==> src/rtl/fib_sequence_gen.sv <==
`default_nettype none
// ============================================================================
// Module   : fib_sequence_gen
// Purpose  : Free-running Fibonacci term generator that restarts from F(0)
//            when the next term would overflow WIDTH bits.
// Revision : 1.0
// ============================================================================
module fib_sequence_gen #(
  parameter int WIDTH = 32
) (
  input  logic             clk,
  input  logic             rst,
  output logic [WIDTH-1:0] out,
  output logic [7:0]       idx,
  output logic             last,
  output logic             wrap
);

  logic [WIDTH-1:0] cur_q, cur_d;
  logic [WIDTH-1:0] nxt_q, nxt_d;
  logic [7:0]       idx_q, idx_d;
  logic             last_q, last_d;
  logic             wrap_q, wrap_d;
  logic [WIDTH:0]   w_sum;

  // w_sum is the term following nxt_q; its carry flags nxt_q as the final term.
  always_comb begin
    w_sum  = {1'b0, cur_q} + {1'b0, nxt_q};
    cur_d  = nxt_q;
    nxt_d  = w_sum[WIDTH-1:0];
    idx_d  = idx_q + 8'd1;
    last_d = w_sum[WIDTH];
    wrap_d = 1'b0;
    if (last_q) begin
      cur_d  = '0;
      nxt_d  = {{(WIDTH-1){1'b0}}, 1'b1};
      idx_d  = 8'd0;
      last_d = 1'b0;
      wrap_d = 1'b1;
    end
  end

  always_ff @(posedge clk) begin
    if (!rst) begin
      cur_q  <= '0;
      nxt_q  <= {{(WIDTH-1){1'b0}}, 1'b1};
      idx_q  <= 8'd0;
      last_q <= 1'b0;
      wrap_q <= 1'b0;
    end else begin
      cur_q  <= cur_d;
      nxt_q  <= nxt_d;
      idx_q  <= idx_d;
      last_q <= last_d;
      wrap_q <= wrap_d;
    end
  end

  assign out  = cur_q;
  assign idx  = idx_q;
  assign last = last_q;
  assign wrap = wrap_q;

endmodule
`default_nettype wire

==> config.mk <==
export PLATFORM = asap7
export DESIGN_NAME = fib_sequence_gen
export DESIGN_NICKNAME = d
export VERILOG_FILES = /design/src/rtl/fib_sequence_gen.sv
export SDC_FILE = /design/constraint.sdc
export NUM_CORES = 1
export LEC_CHECK = 0
export ABC_AREA = 1
export BUFFER_PORTS_ARGS = -buffer_cell BUFx2_ASAP7_75t_R
export CAP_MARGIN = 20
export CORE_ASPECT_RATIO = 1.25
export CORE_UTILIZATION = 30
export CORNER = TC
export CTS_CLUSTER_DIAMETER = 20
export CTS_CLUSTER_SIZE = 12
export DETAILED_ROUTE_END_ITERATION = 10
export GPL_TIMING_DRIVEN = 0
export PLACE_DENSITY_LB_ADDON = 0.1
export SYNTH_ARGS = -nofsm -noshare
export SYNTH_HDL_FRONTEND = slang
export SYNTH_SLANG_ARGS = --single-unit
==> constraint.sdc <==
# times in ps, capacitances in fF
create_clock -name clk -period 650 [get_ports clk]
set_input_delay 65 -clock clk [delete_from_list [all_inputs] [get_ports clk]]
set_output_delay 65 -clock clk [all_outputs]
set_load 1 [all_outputs]
==> results of run 1 <==
==> synth_stat cells <==
| cell type | instances |
|---|---|
| AND2x2 | 15 |
| AND2x4 | 1 |
| AND3x1 | 35 |
| AO21x1 | 7 |
| AOI21x1 | 91 |
| AOI22x1 | 1 |
| BUFx2 | 8 |
| BUFx3 | 3 |
| BUFx6f | 5 |
| DFFHQNx1 | 74 |
| FAx1 | 1 |
| INVx1 | 130 |
| INVx2 | 12 |
| MAJx2 | 12 |
| NAND2x1 | 62 |
| NAND2x2 | 17 |
| NAND3x1 | 12 |
| NAND3x2 | 1 |
| NOR2x1 | 92 |
| NOR2x2 | 19 |
| NOR3x1 | 1 |
| OA21x2 | 21 |
| OAI21x1 | 84 |
| OAI22x1 | 1 |
| OR2x2 | 1 |
| OR3x1 | 4 |
| XNOR2x1 | 3 |
| XNOR2x2 | 25 |
| XOR2x1 | 1 |
| XOR2x2 | 20 |
==> cells in the final DEF (no fill, tap or decap), types with 19 or more instances in the layout <==
cell,count
NOR2x2,19
DFFHQNx1,74
NAND2x1,62
OA21x2,21
NOR2x1,92
BUFx2,52
XNOR2x2,25
INVx1,130
OAI21x1,84
XOR2x2,20
AOI21x1,91
AND3x1,35
==> cells by family (layout without fill, tap and decap cells) <==
group	after synthesis	in the layout	share of synthesized area [%]
AND/OR/NAND/NOR	260	260	29.4
AO/OA/AOI/OAI	205	205	26.4
buffers and inverters	158	217	8.97
flip-flops	74	74	24.3
XOR/XNOR	49	49	8.92
adder cells (fa/ha/maj)	13	13	2.00
==> final cells by class <==
| cell class | count | area [um2] |
|---|---|---|
| multi-input combinational | 527 | 59.2 |
| timing repair buffer | 43 | 3.13 |
| buffer | 16 | 1.57 |
| clock inverter | 3 | 0.292 |
| inverter | 142 | 6.39 |
| clock buffer | 13 | 1.98 |
| fill | 1456 | 192 |
| tap | 140 | 4.08 |
| sequential | 74 | 21.6 |
==> stage by stage <==
stage / area [um2] / hold WS (ps)
final: 98.2 / 26.6
after global placement: 96.0 / 60.4
after global routing: 98.2 / 20.5
after CTS: 98.2 / 22.5
after detailed placement: 96.0 / 60.3
after floorplan: 88.7 / 57.5
==> state kept, by name, indices dropped and copies added, names as in the netlist <==
name / count
idx: 8
last: 1
nxt_q: 32
out: 32
wrap: 1
==> where the power goes <==
| group | internal (mW) | switching (mW) | total [mW] |
|---|---|---|---|
| registers | 0.139 | 0.00378 | 0.143 |
| clock network | 0.0624 | 0.0547 | 0.117 |
| logic | 0.0121 | 0.0173 | 0.0295 |
| total | 0.214 | 0.0758 | 0.289 |
==> worst max-delay path, stage by stage, from the launching register on <==
cell	delay, ps
DFFHQNx1	71
INVx1	34
FAx1	36
INVx1	26
NAND2x1	16
AOI21x1	42
AOI21x1	29
OAI21x1	33
AOI21x1	19
AND2x2	26
NOR2x2	10
==> layer usage <==
| metal | vias up | track usage, % | part of all wire (%) |
|---|---|---|---|
| M5 | 0 | 1.79 | 2.2 |
| M1 | 2494 | - | - |
| M4 | 42 | 1.54 | 4.0 |
| M2 | 3295 | 14.4 | 38 |
| M6 | 0 | 0 | 0 |
| M3 | 169 | 16.1 | 56 |
| M7 | - | 0 | 0 |
==> worst paths after layout <==
kind	startpoint	depth (start not counted)	slack, ps	to
worst max-delay path	nxt_q[1]	10	290	nxt_q[22]
worst min-delay path	rst	2	27	out[31]
worst max register to register	nxt_q[1]	10	290	nxt_q[22]
worst min register to register	nxt_q[25]	1	59	out[25]
==> impl_metrics.yaml, run 1 <==
run_status:
  status: "complete, no violations"
grt:
  grt_start_max_net_pins: 14
  grt_use_total_pct: 7.08
  grt_pass1_wl_um: 3210
  grt_pass1_vias: 5869
  overflow: 0
sta:
  setup-tns-final_ps: 0
  finalWorstSetupSlack_ps: 290
  slew_viol_final: 0
  rsz0062_at_grt: "no"
  max_freq_ghz: 2.78
  post-route-period-util_pct: 55.4
  finalSetupViolCount: 0
  relSlewSlack_pct: 73.9
  post-route-min-period_ps: 360
  hold_viol_final: 0
  tightest_slew_ps: 83.6
  fin_skew_ps: 5.36
worst_hold_path:
  hp-class: "primary input to register"
worst_setup_path:
  worst_setup_path_end_kind: "register"
  crit_fanout: 5
  arrival_ps: 415
  path_class: "register to register"
  start_kind: "register"
  crit_required_ps: 705
synthesis:
  syn_avg_cell_area_um2: 0.117
  synth.area.top_cells: "DFFHQNx1 24%, AOI21x1 12%, OAI21x1 11%"
  ys_ff_latch: 74
  netlist_area_um2: 88.7
  synthCells: 759
  synth_cell_type_count: 30
  yosys.area.top_type: "DFFHQNx1"
  synth_top_area_share_pct: 24.3
  synth_warnings: 1
  synth_nets: 762
  ys_seq_area_share_pct: 24.3
die:
  fp.dieW_um: 17.4
  rows: 70
  coreArea_um2: 290
  ios: 44
  fp.dieArea_um2: 369
  initial_core_util_pct: 30.6
  die_y_um: 21.2
pwr:
  pwr_density_cell_nw_per_um2: 2950
  total_power_mw: 0.289
  p_leak_nw: 91.5
  ir_drop_uv: 1570
placed_design:
  dpl.cell_count: 942
  portBuffers: 43
  place.gp.congestion: 0.590
  place_worst_setup_slack_ps: 292
  dp_hpwl_um: 1770
flow_run:
  maxCapViolations: 0
layout:
  nets: 816
  num_antenna_cells: 0
  layout-drive-gt1-share_pct: 26.8
  finalNonFillerCells: 958
  syn2layout_area_growth_pct: 10.7
  post-route-util_pct: 33.9
cts:
  postCtsSetupBuffers: 0
  cts_inserted_buffers: 9
  post_cts_resized: 0
  postCtsHoldBufs: 0
  clk_pin_slew_worst_paths_ps: 28
  cts_tree: "done"
  h-tree-depth: 3
  clkSinkCount: 74
  root_buffer: "BUFx4"
  clk_latency_ps: 68
  cts_buffer_depth: 2
routing:
  avgRoutedWirePerCell_um: 2.18
  finalWirelength_um: 2090
  m2_length_um: 792
  vias_per_cell: 6.26
  dr.pass1.iters: 3
  m4_length_um: 84
  drcViolationCount: 0
  first_iter_violations: 85
  m3_wirelength_um: 1160
  drtAntennaViolNets: 0
  via_count: 6000
Note: power is estimated with default switching activity, not from simulation.
==> inputs of run 2 (changes only) <==
==> constraint.sdc (replaced) <==
# times in ps, capacitances in fF
create_clock -name clk -period 370 [get_ports clk]
set_input_delay 37 -clock clk [delete_from_list [all_inputs] [get_ports clk]]
set_output_delay 37 -clock clk [all_outputs]
set_load 1 [all_outputs]
==> run 2 against run 1 <==
  * Clock power up 76%
  * Critical path depth unchanged
  * Global-route usage unchanged
  * Wire length up 0.19%
  * Sequential power up 76%
  * Critical endpoint unchanged
  * Largest power group unchanged
==> impl_metrics.yaml, run 2 (same netlist as run 1, synthesis figures left out) <==
worst_hold_path:
  hp-class: "primary input to register"
  hold_start: "rst"
  min_to: "out[16]"
  hold_path_depth: 3
worst_setup_path:
  crit_path_cell_trace: "INVx1 -> FAx1 -> INVx1 -> NAND2x1 -> AOI21x1 -> AOI21x1 -> OAI21x1 -> AOI21x1 -> AND2x2 -> NOR2x2"
  rr_endpoint: "nxt_q[22]"
  path_class: "register to register"
  crit_fanout: 5
  reg2reg_setup_slack_ps: 14
  worst_setup_path_end_kind: "register"
  arrival_ps: 411
  start_kind: "register"
  crit_required_ps: 426
  max_stage_delay_ps: 73
  cpMaxStageDelayCell: "DFFHQNx1"
  cp_num_buf_inv: 2
  timing.rr.start: "out[1]"
  cpMostUsedCell: "AOI21x1"
  cp_top_family: "compound AO/OA/AOI/OAI gates"
  reg2reg_depth: 10
routing:
  avgRoutedWirePerCell_um: 2.17
  m4_length_um: 82
  via_count: 6031
  drcViolationCount: 0
  m3_wirelength_um: 1170
  drtAntennaViolNets: 0
  dr.pass1.iters: 3
  first_iter_violations: 91
  top_layer_used: "M5"
  vias_per_cell: 6.26
  finalWirelength_um: 2090
  m2_length_um: 795
die:
  coreArea_um2: 290
  die_y_um: 21.2
  ios: 44
  rows: 70
  initial_core_util_pct: 30.6
  fp.dieW_um: 17.4
  fp.dieArea_um2: 369
cts:
  clkSinkCount: 74
  cts_buffer_depth: 2
  h-tree-depth: 3
  clk_pin_slew_worst_paths_ps: 28
  clk_latency_ps: 68
  cts_inserted_buffers: 9
  cts_tree: "done"
  root_buffer: "BUFx4"
placed_design:
  portBuffers: 43
  dpl.cell_count: 942
  place_worst_setup_slack_ps: 11.7
  placed_area_um2: 96.0
  dp_hpwl_um: 1770
  place.gp.congestion: 0.590
layout:
  syn2layout_area_growth_pct: 11.3
  post-route-util_pct: 34.1
  layout-drive-gt1-share_pct: 27.3
  finalNonFillerCells: 964
  final_cell_area_um2: 98.8
  nets: 822
  num_antenna_cells: 0
  layout_common_cells: "130 x INVx1, 92 x NOR2x1, 91 x AOI21x1, 84 x OAI21x1, 74 x DFFHQNx1"
  multi_input_area_um2: 59.2
  regArea_um2: 21.6
  fillers: 1456
  final_common_cell: "INVx1"
grt:
  grt_use_total_pct: 7.08
  grt_pass1_wl_um: 3210
  overflow: 0
  grt_start_max_net_pins: 14
  grt_pass1_vias: 5879
pwr:
  ir_drop_uv: 2750
  total_power_mw: 0.513
  pwr_density_cell_nw_per_um2: 5190
  p_leak_nw: 92.3
flow_run:
  maxCapViolations: 0
sta:
  post-route-min-period_ps: 356
  max_freq_ghz: 2.81
  rsz0062_at_grt: "no"
  setup-tns-final_ps: 0
  fin_skew_ps: 5.33
  hold_viol_final: 0
  finalWorstSetupSlack_ps: 14.3
  tightest_slew_ps: 82.2
  finalSetupViolCount: 0
  hold_slack_ps: 16.1
  post-route-period-util_pct: 96.1
  relSlewSlack_pct: 74.3
  slew_viol_final: 0
run_status:
  status: "complete, no violations"
## run 2: cell types whose count changed in the layout (fill, tap and decap cells not counted)
cell / before / now
BUFx3: 3 / 8
BUFx2: 52 / 53
## run 2: cell type report
cell class,count,share of cell area (%)
inverters,142,6.47
multi-input cells,527,60.0
plain buffers,16,1.59
well taps,140,4.13
repair buffers,49,3.69
clock inverters,3,0.295
clock buffers,13,2.01
flip-flops and latches,74,21.9
## run 2: worst min-delay path: stages
cell and delay [ps]:
BUFx2 15, BUFx2 25, AND3x1 21
## run 2: how the worst max path moves through the flow
stage / from / slack, ps / to / cells past startpoint
6_report: out[1] / 14 / nxt_q[22] / 10
2_1_floorplan: nxt_q[1] / 52 / nxt_q[22] / 10
4_1_cts: nxt_q[1] / 9 / nxt_q[22] / 10
5_1_grt: out[1] / 0.2 / nxt_q[22] / 10
3_5_place_dp: nxt_q[1] / 12 / nxt_q[22] / 10
3_3_place_gp: nxt_q[1] / 13 / nxt_q[22] / 10
## run 2: power by group
group | switching, mW | leakage (nW) | total, mW | internal, mW
Clock | 0.0965 | 3.07 | 0.206 | 0.110
Sequential | 0.00619 | 16.2 | 0.251 | 0.244
Combinational | 0.0318 | 73.0 | 0.0562 | 0.0243
## run 2: repair_timing
action	CTS	global route
setup buffers	0	5
hold buffers	1	0
gates resized for setup	0	0
hold endpoints to repair	3	0
setup endpoints to repair	0	1
## run 2: layer usage
| layer | global-route usage [%] | up-vias |
|---|---|---|
| M7 | 0 | - |
| M6 | 0 | 0 |
| M5 | 1.81 | 0 |
| M4 | 1.53 | 41 |
| M3 | 16.1 | 172 |
| M2 | 14.5 | 3312 |
| M1 | - | 2506 |
==> inputs of run 3 (changes only) <==
--- a/config.mk
+++ b/config.mk
@@ -5,7 +5,7 @@
 export SDC_FILE = /design/constraint.sdc
 export NUM_CORES = 1
 export LEC_CHECK = 0
-export ABC_AREA = 1
+export ABC_CLOCK_PERIOD_IN_PS = 370
 export BUFFER_PORTS_ARGS = -buffer_cell BUFx2_ASAP7_75t_R
 export CAP_MARGIN = 20
 export CORE_ASPECT_RATIO = 1.25
==> run 3 against run 2 <==
  * Critical path depth shrank 1
  * Non-clock buffer count is the same
  * Via count shrank 25%
  * Register-to-register slack lost 7 ps
  * Area after synthesis shrank 23%
  * Core utilization grew 0.62 points
  * Design area shrank 21%
  * Die area shrank 21%
  * Clock power shrank 9.7%
  * Clock skew shrank 0.19 ps
  * Global-route usage shrank 1.2 points
==> impl_metrics.yaml, run 3 <==
sta:
  finalSetupViolCount: 0
  max_freq_ghz: 2.75
  finalWorstSetupSlack_ps: 7.01
  rsz0062_at_grt: "yes"
  post-route-period-util_pct: 98.1
  tightest_slew_ps: 72.5
  hold_viol_final: 0
  post-route-min-period_ps: 363
  fin_skew_ps: 5.14
  relSlewSlack_pct: 77.4
  slew_viol_final: 0
layout:
  layout-drive-gt1-share_pct: 45.3
  layout_common_cells: "74 x DFFHQNx1, 53 x BUFx2, 50 x INVx1, 47 x NOR2x1, 38 x NAND2x1"
  num_antenna_cells: 0
  syn2layout_area_growth_pct: 14.4
  nets: 594
  post-route-util_pct: 34.7
  final_common_cell: "DFFHQNx1"
worst_setup_path:
  worst_setup_path_end_kind: "register"
  cpMostUsedCell: "OA211x2"
  reg2reg_depth: 9
  arrival_ps: 417
  crit_required_ps: 424
  crit_path_cell_trace: "NOR2x1 -> FAx1 -> MAJx2 -> OA211x2 -> OR3x1 -> OA211x2 -> OA211x2 -> XNOR2x2 -> AND2x2"
  cpMaxStageDelayCell: "DFFHQNx1"
  max_stage_delay_ps: 59
  rr_endpoint: "nxt_q[30]"
  timing.rr.start: "nxt_q[0]"
  crit_fanout: 4
  reg2reg_setup_slack_ps: 7
  start_kind: "register"
  path_class: "register to register"
synthesis:
  synth.area.top_cells: "DFFHQNx1 32%, XOR2x2 7.5%, NOR2x1 6.0%"
  postSynth.asyncResetShare_pct: 0
  synth_nets: 528
  synthCells: 525
  syn_avg_cell_area_um2: 0.130
  synth.most_common_cell: "DFFHQNx1"
  netlist_area_um2: 68.3
  ys_seq_area_share_pct: 31.6
  synth_warnings: 1
  ys.flop_type: "DFFHQNx1"
  synth_cell_type_count: 35
  yosys.area.top_type: "DFFHQNx1"
  ys_ff_latch: 74
  synth_top_area_share_pct: 31.6
  synth.top_cells.by_count: "74 x DFFHQNx1, 50 x INVx1, 47 x NOR2x1, 38 x NAND2x1, 37 x AND2x2"
grt:
  grt_pass1_vias: 4441
  m3_usage_pct: 13.1
  grt_use_total_pct: 5.91
  overflow: 0
  busiest_layer: "M3"
  grt_use_m4_pct: 1.44
  grt_pass1_wl_um: 2180
  m2_usage_pct: 12.0
  grt_start_max_net_pins: 14
routing:
  drtAntennaViolNets: 0
  avgRoutedWirePerCell_um: 1.94
  finalWirelength_um: 1400
  vias_per_cell: 6.28
  first_iter_violations: 56
  via_count: 4520
  dr.pass1.iters: 4
  drcViolationCount: 0
pwr:
  p_comb_share_pct: 10.1
  netSwitchingPower_mw: 0.124
  swShare_pct: 25.3
  p_clk_share_pct: 37.9
  pwr_density_cell_nw_per_um2: 6270
  internal-power_mw: 0.366
  seqPwrFrac_pct: 51.9
  ir_drop_uv: 2190
  p_leak_nw: 78.1
die:
  fp.dieW_um: 15.5
  die_y_um: 18.9
  coreArea_um2: 225
  rows: 62
  initial_core_util_pct: 30.3
  ios: 44
  fp.dieArea_um2: 292
placed_design:
  dp_hpwl_um: 1100
  portBuffers: 43
  place_worst_setup_slack_ps: -22.6
  place.gp.congestion: 0.531
cts:
  root_buffer: "BUFx4"
  clk_latency_ps: 66
  cts_buffer_depth: 2
  clkSinkCount: 74
  clk_pin_slew_worst_paths_ps: 27
  cts_tree: "done"
  h-tree-depth: 3
  post_cts_resized: 0
  cts_inserted_buffers: 9
worst_hold_path:
  hold_start: "rst"
  hp-class: "primary input to register"
  hold_path_depth: 3
  min_to: "idx[0]"
flow_run:
  maxCapViolations: 0
run_status:
  status: "complete, no violations"
[run 3: final cells by class]
class / instances / area [um2]
tap: 124 / 3.62
clock inverter: 4 / 0.350
multi-input combinational: 391 / 43.8
fill: 1125 / 147
clock buffer: 12 / 1.68
timing repair buffer: 55 / 4.17
inverter: 50 / 2.19
buffer: 10 / 0.744
sequential: 74 / 21.6
[run 3: logic make-up (layout without fill, tap and decap cells)]
| group | count (synthesis) | count (layout) | share of synthesized area (%) |
|---|---|---|---|
| buffers and inverters | 60 | 131 | 4.29 |
| xor gates and xnor gates | 58 | 58 | 13.7 |
| AOI/OAI and AO/OA | 103 | 103 | 18.5 |
| and+or+nand+nor | 203 | 203 | 26.6 |
| adders and majority gates | 27 | 27 | 5.30 |
| DFF | 74 | 74 | 31.6 |
[run 3: worst max-delay path by stage]
stage,start,end,slack (ps),cells past startpoint
floorplan,nxt_q[0],nxt_q[20],7,9
global placement,nxt_q[0],nxt_q[30],-25,9
detailed placement,nxt_q[0],nxt_q[30],-23,9
CTS,nxt_q[0],nxt_q[30],-6,9
global route,nxt_q[0],nxt_q[30],-5,9
finish,nxt_q[0],nxt_q[30],7,9
[run 3: metal layers]
metal	wire [um]	up-vias
M1	-	1886
M2	552	2469
M3	754	123
M4	46	42
M5	44	0
M6	0	0
M7	0	-
[run 3: power groups by stage]
stage	clock network [mW]	logic, mW	registers, mW
final	0.186	0.0497	0.254
after CTS	0.191	0.0498	0.254
after detailed placement	0	0.0443	0.265
after global placement	0	0.0442	0.265
after global routing	0.197	0.0522	0.255
after floorplan	0	0.0369	0.264
[run 3: per-stage QoR]
step	hold slack (ps)	cells	power [mW]	TNS, ps	instance area, um2
after detailed placement	60.8	692	0.309	-115	75.0
after global placement	60.6	692	0.309	-123	75.0
after floorplan	40.3	525	0.301	0	68.3
after global routing	3.78	720	0.504	-4.96	78.1
final	8.18	720	0.490	0	78.1
after CTS	5.71	717	0.496	-5.76	77.8
[run 3: timing repair]
item / 4_1_cts / 5_1_grt
endpoints found under the setup margin: 9 / 5
cloned: 0 / 0
hold buffers: 1 / 0
setup buffers: 8 / 3
endpoints found under the hold margin: 2 / 0
pin swaps: 10 / 5
[run 3: worst max-delay path: cells and delay by family (launching register included)]
family / cells / cell delay [ps]
AO/OA/AOI/OAI: 3 / 117
AND/OR/NAND/NOR: 3 / 78
XOR/XNOR: 1 / 30
flip-flops: 1 / 59
adder cells (fa/ha/maj): 2 / 64
